## src/rtl/edge_detect_multi.sv

```systemverilog
// -----------------------------------------------------------------------------
// edge_detect_multi
//
// Multi-channel edge detector. Each of WIDTH independent input bits is
// sampled, glitch-filtered, and checked for edges. A rising, falling or
// either-direction edge, chosen at runtime by mode, qualifies on the clock
// where the filter accepts a new level. Each qualified edge produces:
//   - a one-cycle pulse,
//   - a sticky pending flag that is cleared by writing 1 to clr,
//   - one count in a saturating event counter (one count per clock,
//     however many channels fire on that clock),
//   - an interrupt, which is the OR of the pending flags.
//
// Parameters:
//   WIDTH       number of input channels
//   FILT_CYCLES consecutive samples a new level must persist (1..255, 1 = off)
//   CNT_W       width of evt_count
//
// Ports:
//   clk         rising-edge clock
//   rst         asynchronous active-high reset
//   in          raw channel inputs
//   mode        00 off, 01 rising, 10 falling, 11 any
//   clr         write-1-to-clear for pending, one bit per channel
//   cnt_clr     synchronous clear of evt_count
//   edge_pulse  one-cycle pulse per qualified edge
//   pending     sticky qualified-edge flags
//   evt_count   saturating count of clocks with at least one qualified edge
//   irq         OR of pending, registered together with pending
//
// Optional build macro EDGE_SYNC_EN:
//   When defined, a 2-flop synchroniser sits ahead of the sample register,
//   so in may be asynchronous to clk. Every latency grows by 2 clocks.
//   When undefined, in must be synchronous to clk.
// -----------------------------------------------------------------------------
`default_nettype none

module edge_detect_multi #(
  parameter int WIDTH       = 8,
  parameter int FILT_CYCLES = 4,
  parameter int CNT_W       = 16
) (
  input  logic             clk,
  input  logic             rst,
  input  logic [WIDTH-1:0] in,
  input  logic [1:0]       mode,
  input  logic [WIDTH-1:0] clr,
  input  logic             cnt_clr,
  output logic [WIDTH-1:0] edge_pulse,
  output logic [WIDTH-1:0] pending,
  output logic [CNT_W-1:0] evt_count,
  output logic             irq
);

  // Filter counter width: ceil(log2(FILT_CYCLES)), never narrower than 1 bit.
  localparam int FCW = (FILT_CYCLES > 1) ? $clog2(FILT_CYCLES) : 1;

  localparam logic [FCW-1:0]   FILT_LAST = FCW'(FILT_CYCLES - 1);
  localparam logic [FCW-1:0]   FCNT_ONE  = FCW'(1);
  localparam logic [CNT_W-1:0] EVT_ONE   = CNT_W'(1);
  localparam logic [CNT_W-1:0] EVT_MAX   = '1;

  localparam logic [1:0] MODE_OFF  = 2'b00;
  localparam logic [1:0] MODE_RISE = 2'b01;
  localparam logic [1:0] MODE_FALL = 2'b10;
  localparam logic [1:0] MODE_ANY  = 2'b11;

  // Source feeding the sample register
  logic [WIDTH-1:0] samp_src;

`ifdef EDGE_SYNC_EN
  logic [WIDTH-1:0] sync1_q;
  logic [WIDTH-1:0] sync2_q;

  // Two-flop synchroniser ahead of the sample register
  always_ff @(posedge clk or posedge rst) begin
    if (rst) begin
      sync1_q <= '0;
      sync2_q <= '0;
    end else begin
      sync1_q <= in;
      sync2_q <= sync1_q;
    end
  end

  assign samp_src = sync2_q;
`else
  assign samp_src = in;
`endif

  // State registers and their next-state values
  logic [WIDTH-1:0] s_q;
  logic [WIDTH-1:0] stable_q;
  logic [WIDTH-1:0] stable_d;
  logic [FCW-1:0]   fcnt_q [WIDTH];
  logic [FCW-1:0]   fcnt_d [WIDTH];
  logic [WIDTH-1:0] pulse_q;
  logic [WIDTH-1:0] pend_q;
  logic [WIDTH-1:0] pend_d;
  logic             irq_q;
  logic             irq_d;
  logic [CNT_W-1:0] evt_q;
  logic [CNT_W-1:0] evt_d;

  // Per-clock decision signals
  logic [WIDTH-1:0] accept;
  logic [WIDTH-1:0] qual;
  logic             any_qual;

  // ---------------------------------------------------------------------------
  // Glitch filter.
  // A channel accepts a new level on the FILT_CYCLES-th consecutive sample
  // that differs from its filtered level. Any sample that agrees with the
  // filtered level restarts the count, so a short glitch never gets through.
  // ---------------------------------------------------------------------------
  always_comb begin
    stable_d = stable_q;
    accept   = '0;
    for (int i = 0; i < WIDTH; i++) begin
      fcnt_d[i] = fcnt_q[i];
      if (s_q[i] != stable_q[i]) begin
        if (fcnt_q[i] == FILT_LAST) begin
          stable_d[i] = s_q[i];
          fcnt_d[i]   = '0;
          accept[i]   = 1'b1;
        end else begin
          fcnt_d[i] = fcnt_q[i] + FCNT_ONE;
        end
      end else begin
        fcnt_d[i] = '0;
      end
    end
  end

  // ---------------------------------------------------------------------------
  // Edge qualification.
  // On an accept, the newly accepted level gives the edge direction:
  // a sample of 1 is a rising edge and a sample of 0 is a falling edge.
  // mode is used exactly as it stands on the accepting clock. In mode 00
  // the filter still tracks the input, so enabling detection later does
  // not report a stale edge.
  // ---------------------------------------------------------------------------
  always_comb begin
    qual = '0;
    case (mode)
      MODE_RISE: qual = accept & s_q;
      MODE_FALL: qual = accept & ~s_q;
      MODE_ANY:  qual = accept;
      MODE_OFF:  qual = '0;
      default:   qual = '0;
    endcase
  end

  assign any_qual = |qual;

  // ---------------------------------------------------------------------------
  // Pending flags and interrupt.
  // A new edge overrides a clear landing on the same clock, so no event
  // is lost. irq is built from the next pending value, so it moves on the
  // same clock as pending.
  // ---------------------------------------------------------------------------
  always_comb begin
    pend_d = (pend_q & ~clr) | qual;
    irq_d  = |pend_d;
  end

  // ---------------------------------------------------------------------------
  // Event counter.
  // Adds one per clock that has any qualified edge and stops at all-ones.
  // When cnt_clr and an event land on the same clock, that event is
  // counted, so the counter loads 1 instead of 0.
  // ---------------------------------------------------------------------------
  always_comb begin
    evt_d = evt_q;
    if (cnt_clr) begin
      evt_d = any_qual ? EVT_ONE : '0;
    end else if (any_qual && (evt_q != EVT_MAX)) begin
      evt_d = evt_q + EVT_ONE;
    end
  end

  // ---------------------------------------------------------------------------
  // Sample register and filter state
  // ---------------------------------------------------------------------------
  always_ff @(posedge clk or posedge rst) begin
    if (rst) begin
      s_q      <= '0;
      stable_q <= '0;
      for (int i = 0; i < WIDTH; i++) begin
        fcnt_q[i] <= '0;
      end
    end else begin
      s_q      <= samp_src;
      stable_q <= stable_d;
      for (int i = 0; i < WIDTH; i++) begin
        fcnt_q[i] <= fcnt_d[i];
      end
    end
  end

  // ---------------------------------------------------------------------------
  // Output registers
  // ---------------------------------------------------------------------------
  always_ff @(posedge clk or posedge rst) begin
    if (rst) begin
      pulse_q <= '0;
      pend_q  <= '0;
      irq_q   <= 1'b0;
      evt_q   <= '0;
    end else begin
      pulse_q <= qual;
      pend_q  <= pend_d;
      irq_q   <= irq_d;
      evt_q   <= evt_d;
    end
  end

  assign edge_pulse = pulse_q;
  assign pending    = pend_q;
  assign irq        = irq_q;
  assign evt_count  = evt_q;

endmodule

`default_nettype wire

```

## config.mk

```make
export PLATFORM = ihp-sg13g2
export DESIGN_NAME = edge_detect_multi
export DESIGN_NICKNAME = d
export VERILOG_FILES = /design/src/rtl/edge_detect_multi.sv
export SDC_FILE = /design/constraint.sdc
export NUM_CORES = 1
export LEC_CHECK = 0
export BUFFER_PORTS_ARGS = -buffer_cell sg13g2_buf_2
export CORE_MARGIN = 20
export CORE_UTILIZATION = 60
export DETAILED_ROUTE_END_ITERATION = 10
export PLACE_DENSITY = 0.95
export SLEW_MARGIN = 30
export SYNTH_ARGS = -nofsm -noshare
export SYNTH_HDL_FRONTEND = slang
export SYNTH_SLANG_ARGS = --single-unit
```

## constraint.sdc

```tcl
create_clock -name clk -period 2.5 [get_ports clk]
set_clock_uncertainty 0.15 [all_clocks]
set_input_delay 0.25 -clock clk [delete_from_list [all_inputs] [get_ports clk]]
set_output_delay 0.25 -clock clk [all_outputs]
set_load 0.05 [all_outputs]
```

==> impl_metrics.json, run 1 <==
{
  "dpl.hpwl_mm": 6.95,
  "violations": "max-fanout violations",
  "antenna_found_initial": 0,
  "start_kind": "flop",
  "leakage_nw": 177,
  "placedCellCount": 320,
  "crit_type": "flop to flop",
  "cp_num_buf_inv": 1,
  "clkSinkCount": 65,
  "finalCritPeriodShare_pct": 59.4,
  "synth_seq_cells": 65,
  "reg2reg_from": "s_q[3]",
  "start_util_pct": 62.6,
  "area_growth_pct": 22.6,
  "slew_headroom_pct": 89.6,
  "hold_violations": 0,
  "cp_max_fo": 8,
  "dieArea_sq_um": 18100,
  "num_rows": 24,
  "r2r-end": "evt_count[4]",
  "ioPinCount": 54,
  "synth_seq_area_share_pct": 59.6,
  "cp_slowest_cell": "nor4_2",
  "status": "complete, but fails checks",
  "cts_tree": "done",
  "clk_latency_ns": 0.33,
  "htreeDepth": 4,
  "drt-initial-drc-count": 132,
  "wirelength_mm": 9.82,
  "drv_slew": 0,
  "cp-end-kind": "flop",
  "crit_chain": "nand3b_1 > a21oi_2 > nor4_2 > buf_1 > nand2_2 > a221oi_1",
  "taps": 0,
  "cts_inserted_buffers": 17,
  "syn-instance-count": 258,
  "place_congestion": 0.556,
  "multiInputGateArea_sq_um": 2040,
  "ant_nets": 0,
  "dr.pass1.iters": 4,
  "wl_per_cell_um": 26.8,
  "grt_pass1_wl_mm": 15.2,
  "fin_nets": 374,
  "cts.repair.resized": 0,
  "arrival_ns": 1.52,
  "yosys_warnings": 1,
  "grt_start_max_net_pins": 17,
  "path_clk_slew_ns": 0.03,
  "ff2ff_path_depth": 6,
  "tightest_slew_ns": 0.261,
  "layout_commonest_cell": "dfrbpq_1",
  "path_depth": 6,
  "vias": 2211,
  "syn_nets": 279,
  "grt_pass1_vias": 2246,
  "crit_family": "simple AND/OR/NAND/NOR gates",
  "route.detailed.drc": 0,
  "worst_path_largest_cell_delay_ns": 0.24,
  "rsz0062_at_grt": "false",
  "ir_drop_v": 0.00335,
  "r2r_slack_ns": 1.02,
  "drive_gt1_share_pct": 22.7,
  "cts_root_buffer": "buf_4",
  "viasPerCell": 6.04,
  "worstHoldStart": "clr[4]",
  "p_per_area_nw_per_um2": 468,
  "drv_fanout": 1,
  "worst_ep_required_time_ns": 2.53,
  "fin_tns_setup_ns": 0,
  "cts_max_path_buffers": 2,
  "fp.dieH_um": 134,
  "fillCellCount": 326,
  "ff_latch_area_sq_um": 3180,
  "die_w_um": 134,
  "syn_area_sq_um": 5350,
  "grtUsageTotal_pct": 7.86,
  "whs_path_depth": 3,
  "fin_cells": 366,
  "setup_viol_count_final": 0,
  "coreArea_sq_um": 8530,
  "fmax_mhz": 673,
  "portBuffers": 53,
  "syn_area_per_cell_sq_um": 20.7,
  "maxCapViolCount": 0,
  "period_minus_slack_ns": 1.48,
  "min_to": "pending[4]",
  "grt_overflow": 0,
  "hp-class": "input pin to flop",
  "synth.distinct_cells": 28,
  "mostFrequentLayoutCells": "65 x dfrbpq_1, 53 x buf_2, 30 x nor2_1, 21 x inv_1, 20 x mux2_1",
  "num_antenna_cells": 0
}
-- final cells by class --
class / count / share of cell area [%]
multi-input combinational: 180 / 31.1
timing repair buffer: 83 / 12.6
clock inverter: 15 / 1.25
sequential: 65 / 48.6
clock buffer: 17 / 5.98
inverter: 6 / 0.498
-- metal layers --
| layer | wire length (um) | track usage [%] | vias up | share of wire, % |
|---|---|---|---|---|
| Metal5 | 0 | 0 | - | 0 |
| Metal2 | 5560 | 21.5 | 997 | 57 |
| Metal4 | 328 | 0.0531 | 0 | 3.3 |
| Metal1 | - | - | 1152 | - |
| Metal3 | 3930 | 11.2 | 62 | 40 |
-- logic make-up (layout without fill, tap and decap cells) --
logic type      Yosys count  count (layout)  synth area share, %
compound gates           30              30                 6.52
xor+xnor                 16              16                 4.34
buf+inv                  13             121                 2.34
simple gates            114             114                 20.5
flops                    65              65                 59.6
mux                      20              20                 6.79
-- per-stage QoR --
step	power [mW]	setup slack [ns]	instance area, sq um	hold slack, ns	utilization (%)
finish	3.07	1.02	6550	0.0131	76.8
global route	3.19	0.887	6550	0.00548	76.8
CTS	3.07	0.999	6540	0.000212	76.6
detailed placement	2.25	0.882	5850	0.117	68.6
global placement	2.22	0.976	5850	0.114	68.6
floorplan	2.14	0.755	5350	0.104	-
-- tightest hold or removal path, delay by kind of cell --
family	cells	cell delay, ns
buffers and inverters	1	0.05
AND/OR/NAND/NOR	2	0.14
-- power breakdown --
part | total, mW | switching (mW) | internal [mW]
clock network | 0.804 | 0.304 | 0.499
registers | 1.81 | 0.113 | 1.70
logic | 0.452 | 0.236 | 0.216
total | 3.07 | 0.653 | 2.41
-- timing repair --
| action | in CTS | in global routing |
|---|---|---|
| endpoints found under the hold margin | 13 | 1 |
| endpoints found under the setup margin | 0 | 0 |
| setup buffers | 0 | 0 |
| hold buffers | 13 | 1 |
-- registers in the layout (all words and copies together), names as in the netlist --
signal      count
evt_count      16
fcnt_q         16
edge_pulse      8
pending         8
s_q             8
stable_q        8
irq             1
-- how the worst max path moves through the flow --
| stage | to | slack (ns) | startpoint |
|---|---|---|---|
| finish | evt_count[4] | 1.02 | s_q[3] |
| global placement | evt_count[4] | 0.98 | mode[0] |
| detailed placement | evt_count[4] | 0.88 | mode[0] |
| global route | evt_count[4] | 0.89 | s_q[3] |
| floorplan | edge_pulse[0] | 0.75 | rst |
| CTS | evt_count[4] | 1.0 | s_q[3] |
-- cells in the mapped netlist (all sizes together) --
| master | number | area share (%) |
|---|---|---|
| a221oi | 6 | 1.6 |
| dfrbpq | 65 | 60 |
| or4 | 2 | 0.54 |
| nand2b | 16 | 2.7 |
| and3 | 3 | 0.71 |
| inv | 6 | 0.61 |
| buf | 7 | 1.7 |
| nor4 | 4 | 1.2 |
| nor2b | 12 | 2.0 |
| nand3b | 16 | 3.8 |
| nor3 | 1 | 0.17 |
| and2 | 5 | 0.85 |
| a21oi | 17 | 3.7 |
| nor2 | 30 | 4.1 |
| nand2 | 12 | 1.7 |
| o21ai | 7 | 1.2 |
| xnor2 | 16 | 4.3 |
| nand4 | 2 | 0.41 |
| and4 | 3 | 0.88 |
| nand3 | 8 | 1.4 |
| mux2 | 20 | 6.8 |
No activity file was read; power rests on OpenSTA's default activity.
==> run 2: changes to the inputs <==
--- a/config.mk
+++ b/config.mk
@@ -7,9 +7,9 @@
 export LEC_CHECK = 0
 export BUFFER_PORTS_ARGS = -buffer_cell sg13g2_buf_2
 export CORE_MARGIN = 20
-export CORE_UTILIZATION = 60
+export CORE_UTILIZATION = 56
 export DETAILED_ROUTE_END_ITERATION = 10
-export PLACE_DENSITY = 0.95
+export PLACE_DENSITY = 0.91
 export SLEW_MARGIN = 30
 export SYNTH_ARGS = -nofsm -noshare
 export SYNTH_HDL_FRONTEND = slang
==> constraint.sdc (replaced) <==
create_clock -name clk -period 1.44 [get_ports clk]
set_clock_uncertainty 0.15 [all_clocks]
set_input_delay 0.144 -clock clk [delete_from_list [all_inputs] [get_ports clk]]
set_output_delay 0.144 -clock clk [all_outputs]
set_load 0.05 [all_outputs]
==> impl_metrics.json, run 2 (synthesized netlist as in run 1, its figures left out) <==
{
  "fp.dieH_um": 138,
  "placed_area_sq_um": 5950,
  "grt_overflow": 0,
  "route.detailed.drc": 0,
  "grt_pass1_vias": 2272,
  "fin_tns_setup_ns": 0,
  "drv_slew": 0,
  "grt_start_max_net_pins": 17,
  "r2r-end": "evt_count[15]",
  "ioPinCount": 54,
  "slew_headroom_pct": 91.2,
  "worst_ep_required_time_ns": 1.50,
  "ir_drop_v": 0.00915,
  "path_clk_slew_ns": 0.03,
  "r2r_slack_ns": 0.07,
  "start_kind": "input pin",
  "start_util_pct": 58.1,
  "antenna_found_initial": 0,
  "coreArea_sq_um": 9210,
  "use_metal4_pct": 0.0490,
  "clkSinkCount": 65,
  "num_rows": 25,
  "crit_type": "input pin to flop",
  "place_congestion": 0.556,
  "reg2reg_from": "stable_q[0]",
  "dr.pass1.iters": 4,
  "worstHoldStart": "mode[1]",
  "die_w_um": 138,
  "wl_metal4_um": 501,
  "hp-class": "input pin to flop",
  "period_minus_slack_ns": 1.44,
  "setup_viol_count_final": 0,
  "vias": 2345,
  "area_growth_pct": 28.2,
  "whs_path_depth": 4,
  "taps": 0,
  "grtUsageTotal_pct": 7.60,
  "p_per_area_nw_per_um2": 785,
  "wl_metal3_mm": 4.24,
  "finish.utilization_pct": 74.4,
  "placedCellCount": 332,
  "mostFrequentLayoutCells": "64 x dfrbpq_1, 56 x buf_2, 31 x buf_1, 30 x nor2_1, 23 x dlygate4sd3_1",
  "drive_gt1_share_pct": 22.6,
  "cts_max_path_buffers": 2,
  "ant_nets": 0,
  "wl_per_cell_um": 26.6,
  "wirelength_mm": 10.5,
  "cp-end-kind": "flop",
  "cp_slowest_cell": "dlygate4sd3_1",
  "grt_pass1_wl_mm": 15.8,
  "status": "complete, but fails checks",
  "htreeDepth": 4,
  "drt-initial-drc-count": 184,
  "leakage_nw": 207,
  "metal3_usage_pct": 10.8,
  "fin_cells": 394,
  "postLayoutCellArea_sq_um": 6850,
  "dieArea_sq_um": 19000,
  "min_to": "edge_pulse[4]",
  "cp_max_fo": 5,
  "cts_tree": "done",
  "grt.busiest_layer": "Metal2",
  "ff2ff_path_depth": 8,
  "cts_root_buffer": "buf_4",
  "portBuffers": 53,
  "cts_inserted_buffers": 17,
  "violations": "max-fanout violations",
  "finalCritPeriodShare_pct": 100,
  "drt-metal2-wl_mm": 5.74,
  "clk_latency_ns": 0.33,
  "fmax_mhz": 695,
  "worst_path_largest_cell_delay_ns": 0.42,
  "grt_use_metal2_pct": 20.8,
  "crit_chain": "buf_2 > dlygate4sd3_1 > nand3b_1 > a21oi_2 > nor4_2 > buf_1 > a221oi_1 > mux2_1",
  "drv_fanout": 1,
  "tightest_slew_ns": 0.220,
  "maxCapViolCount": 0,
  "arrival_ns": 1.50,
  "viasPerCell": 5.95,
  "fin_nets": 402,
  "whs_ns": 0.0246,
  "dpl.hpwl_mm": 7.34,
  "layout_commonest_cell": "dfrbpq_1",
  "hold_violations": 0,
  "num_antenna_cells": 0
}
-- run 2: cell count changes in the layout (fill, tap and decap cells not counted), sizes merged --
cell,before,now
dlygate4sd3,14,23
buf,86,105
-- run 2: layout make-up --
cell class / instances / area, sq um
timing repair buffer: 111 / 1120
clock buffer: 17 / 392
clock inverter: 15 / 81.6
sequential: 65 / 3190
fill: 347 / 2350
multi-input combinational: 180 / 2040
inverter: 6 / 34.5
-- run 2: worst max-delay path by stage --
stage,start,to,slack (ns),cells after the start
global placement,mode[0],evt_count[10],0.04,7
global route,mode[1],evt_count[14],-0.02,8
floorplan,evt_count[0],evt_count[12],0.003,6
finish,mode[1],evt_count[2],0.0006,8
CTS,stable_q[2],evt_count[11],0.02,6
detailed placement,mode[0],evt_count[11],-0.002,7
-- run 2: where the power goes --
| part | total (mW) | switching [mW] | internal (mW) |
|---|---|---|---|
| logic | 0.840 | 0.426 | 0.414 |
| clock network | 1.40 | 0.534 | 0.867 |
| registers | 3.14 | 0.193 | 2.95 |
-- run 2: what timing repair did --
item / CTS / global route
setup buffers: 0 / 7
endpoints found under the hold margin: 30 / 0
resized for setup: 0 / 0
hold buffers: 23 / 0
endpoints found under the setup margin: 0 / 11
-- run 2: per-stage QoR --
stage / setup slack, ns / power (mW)
2_1_floorplan: 0.00309 / 3.72
3_3_place_gp: 0.0446 / 3.88
3_5_place_dp: -0.00215 / 3.93
4_1_cts: 0.0168 / 5.38
5_1_grt: -0.0166 / 5.60
6_report: 0.000626 / 5.38
-- run 2: metal layers --
metal,share of wire [%],vias to the layer above
Metal2,55,1051
Metal4,4.8,0
Metal5,0,-
Metal1,-,1207
Metal3,40,87
-- run 2: worst max-delay path: cells and delay by family --
family | cells | cell delay [ns]
buf+inv | 3 | 0.61
compound gates | 2 | 0.34
simple gates | 2 | 0.22
mux | 1 | 0.20
==> run 3: changes to the inputs <==
--- a/config.mk
+++ b/config.mk
@@ -10,6 +10,7 @@
 export CORE_UTILIZATION = 56
 export DETAILED_ROUTE_END_ITERATION = 10
 export PLACE_DENSITY = 0.91
+export REMOVE_ABC_BUFFERS = 1
 export SLEW_MARGIN = 30
 export SYNTH_ARGS = -nofsm -noshare
 export SYNTH_HDL_FRONTEND = slang
==> impl_metrics.json, run 3 (synthesized netlist as in run 1, its figures left out) <==
{
  "ant_nets": 0,
  "p_per_area_nw_per_um2": 794,
  "start_kind": "input pin",
  "cts_max_path_buffers": 2,
  "cts_tree": "done",
  "p_comb_share_pct": 15.7,
  "num_antenna_cells": 0,
  "setup_viol_count_final": 0,
  "area_growth_pct": 27.0,
  "fin_nets": 394,
  "p_sw_share_pct": 21.8,
  "htreeDepth": 4,
  "p_int_mw": 4.22,
  "wirelength_mm": 10.7,
  "layout_commonest_cell": "dfrbpq_1",
  "route.detailed.drc": 0,
  "num_rows": 25,
  "leakage_nw": 208,
  "worst_path_largest_cell_delay_ns": 0.35,
  "grt_pass1_vias": 2358,
  "drive_gt1_share_pct": 23.1,
  "viasPerCell": 6.00,
  "grt_use_metal2_pct": 21.2,
  "fp.dieH_um": 138,
  "portBuffers": 53,
  "dpl.hpwl_mm": 7.16,
  "grt_pass1_wl_mm": 16.2,
  "grt.busiest_layer": "Metal2",
  "slew_headroom_pct": 90.4,
  "worst_ep_required_time_ns": 1.50,
  "antenna_found_initial": 0,
  "start_util_pct": 58.1,
  "arrival_ns": 1.47,
  "ioPinCount": 54,
  "p_seq_share_pct": 58.4,
  "switchingPower_mw": 1.17,
  "crit_start": "mode[1]",
  "wl_per_cell_um": 27.7,
  "crit_chain": "dlygate4sd3_1 > buf_4 > nand3b_1 > a21oi_2 > nor4_2 > buf_4 > a221oi_1 > mux2_1",
  "path_clk_slew_ns": 0.03,
  "fmax_mhz": 712,
  "crit_top_cell": "buf_4",
  "grt_start_max_net_pins": 17,
  "cp_max_fo": 8,
  "tightest_slew_ns": 0.240,
  "hp-class": "input pin to flop",
  "drv_fanout": 1,
  "rsz0062_at_grt": "false",
  "status": "complete, but fails checks",
  "coreArea_sq_um": 9210,
  "cts_root_buffer": "buf_4",
  "violations": "max-fanout violations",
  "vias": 2317,
  "fin_tns_setup_ns": 0,
  "reg2reg_from": "evt_count[1]",
  "cp_slowest_cell": "dlygate4sd3_1",
  "grtUsageTotal_pct": 7.79,
  "dieArea_sq_um": 19000,
  "period_minus_slack_ns": 1.40,
  "drt-initial-drc-count": 199,
  "p_clk_share_pct": 25.9,
  "mostFrequentLayoutCells": "65 x dfrbpq_1, 56 x buf_2, 30 x nor2_1, 23 x buf_1",
  "cts_inserted_buffers": 17,
  "clkSinkCount": 65,
  "drv_slew": 0,
  "dr.pass1.iters": 4,
  "clk_latency_ns": 0.33,
  "finalCritPeriodShare_pct": 97.5,
  "worstHoldStart": "in[6]",
  "maxCapViolCount": 0,
  "die_w_um": 138,
  "metal3_usage_pct": 11.1,
  "hold_violations": 0,
  "grt_overflow": 0,
  "ir_drop_v": 0.00787,
  "crit_type": "input pin to flop",
  "finalPower_mw": 5.39,
  "taps": 0,
  "use_metal4_pct": 0.196,
  "cp-end-kind": "flop",
  "place_congestion": 0.541
}
run 3: cell types whose count changed in the layout (fill, tap and decap cells not counted), sizes merged:
| cell | previous run | this run |
|---|---|---|
| buf | 105 | 99 |
| dlygate4sd3 | 23 | 21 |
run 3: power groups by stage:
stage / registers [mW] / logic, mW / clock network, mW
after floorplan: 3.22 / 0.466 / 0
after global placement: 3.14 / 0.756 / 0
after detailed placement: 3.16 / 0.787 / 0
after CTS: 3.13 / 0.830 / 1.41
after global routing: 3.17 / 0.912 / 1.49
final: 3.15 / 0.847 / 1.40
run 3: final cells by class:
type,count,area [sq um]
Sequential cell,65,3180
Clock inverter,15,81.6
Multi-Input combinational cell,180,2040
Clock buffer,17,392
Timing Repair Buffer,103,1060
Fill cell,362,2420
Inverter,6,32.7
run 3: timing repair:
item,4_1_cts,5_1_grt
gates resized for setup,0,2
endpoints found under the setup margin,0,7
setup buffers,0,2
hold buffers,21,0
hold endpoints to repair,31,0
run 3: final timing paths:
| check | slack (ns) | depth (start not counted) | endpoint |
|---|---|---|---|
| min in group asynchronous | 0.36 | 3 | fcnt_q[10] |
| max in group asynchronous | 0.31 | 5 | fcnt_q[9] |
| hold reg to reg | 0.13 | 1 | fcnt_q[0] |
| setup reg to reg | 0.09 | 6 | evt_count[1] |
| hold / removal | 0.12 | 2 | s_q[6] |
| setup / recovery | 0.04 | 8 | evt_count[3] |
run 3: metal layers:
metal | wire length [um] | up-vias
Metal4 | 270 | 0
Metal2 | 6130 | 1079
Metal1 | - | 1193
Metal3 | 4280 | 45
Metal5 | 0 | -
run 3: stage by stage:
step	worst slack [ns]	utilization, %	area, sq um	cells	hold slack, ns
2_1_floorplan	-0.199	-	5250	251	0.0262
3_3_place_gp	0.0874	64.6	5950	331	0.0857
3_5_place_dp	0.0363	64.6	5950	331	0.0850
4_1_cts	0.0335	73.4	6760	384	0.104
5_1_grt	0.00457	73.7	6790	386	0.0950
6_report	0.0360	73.7	6790	386	0.124
run 3: critical path: cells and delay by family:
kind | cells | cell delay [ns]
buffers and inverters | 3 | 0.58
AO/OA/AOI/OAI | 2 | 0.35
multiplexers | 1 | 0.20
AND/OR/NAND/NOR | 2 | 0.19
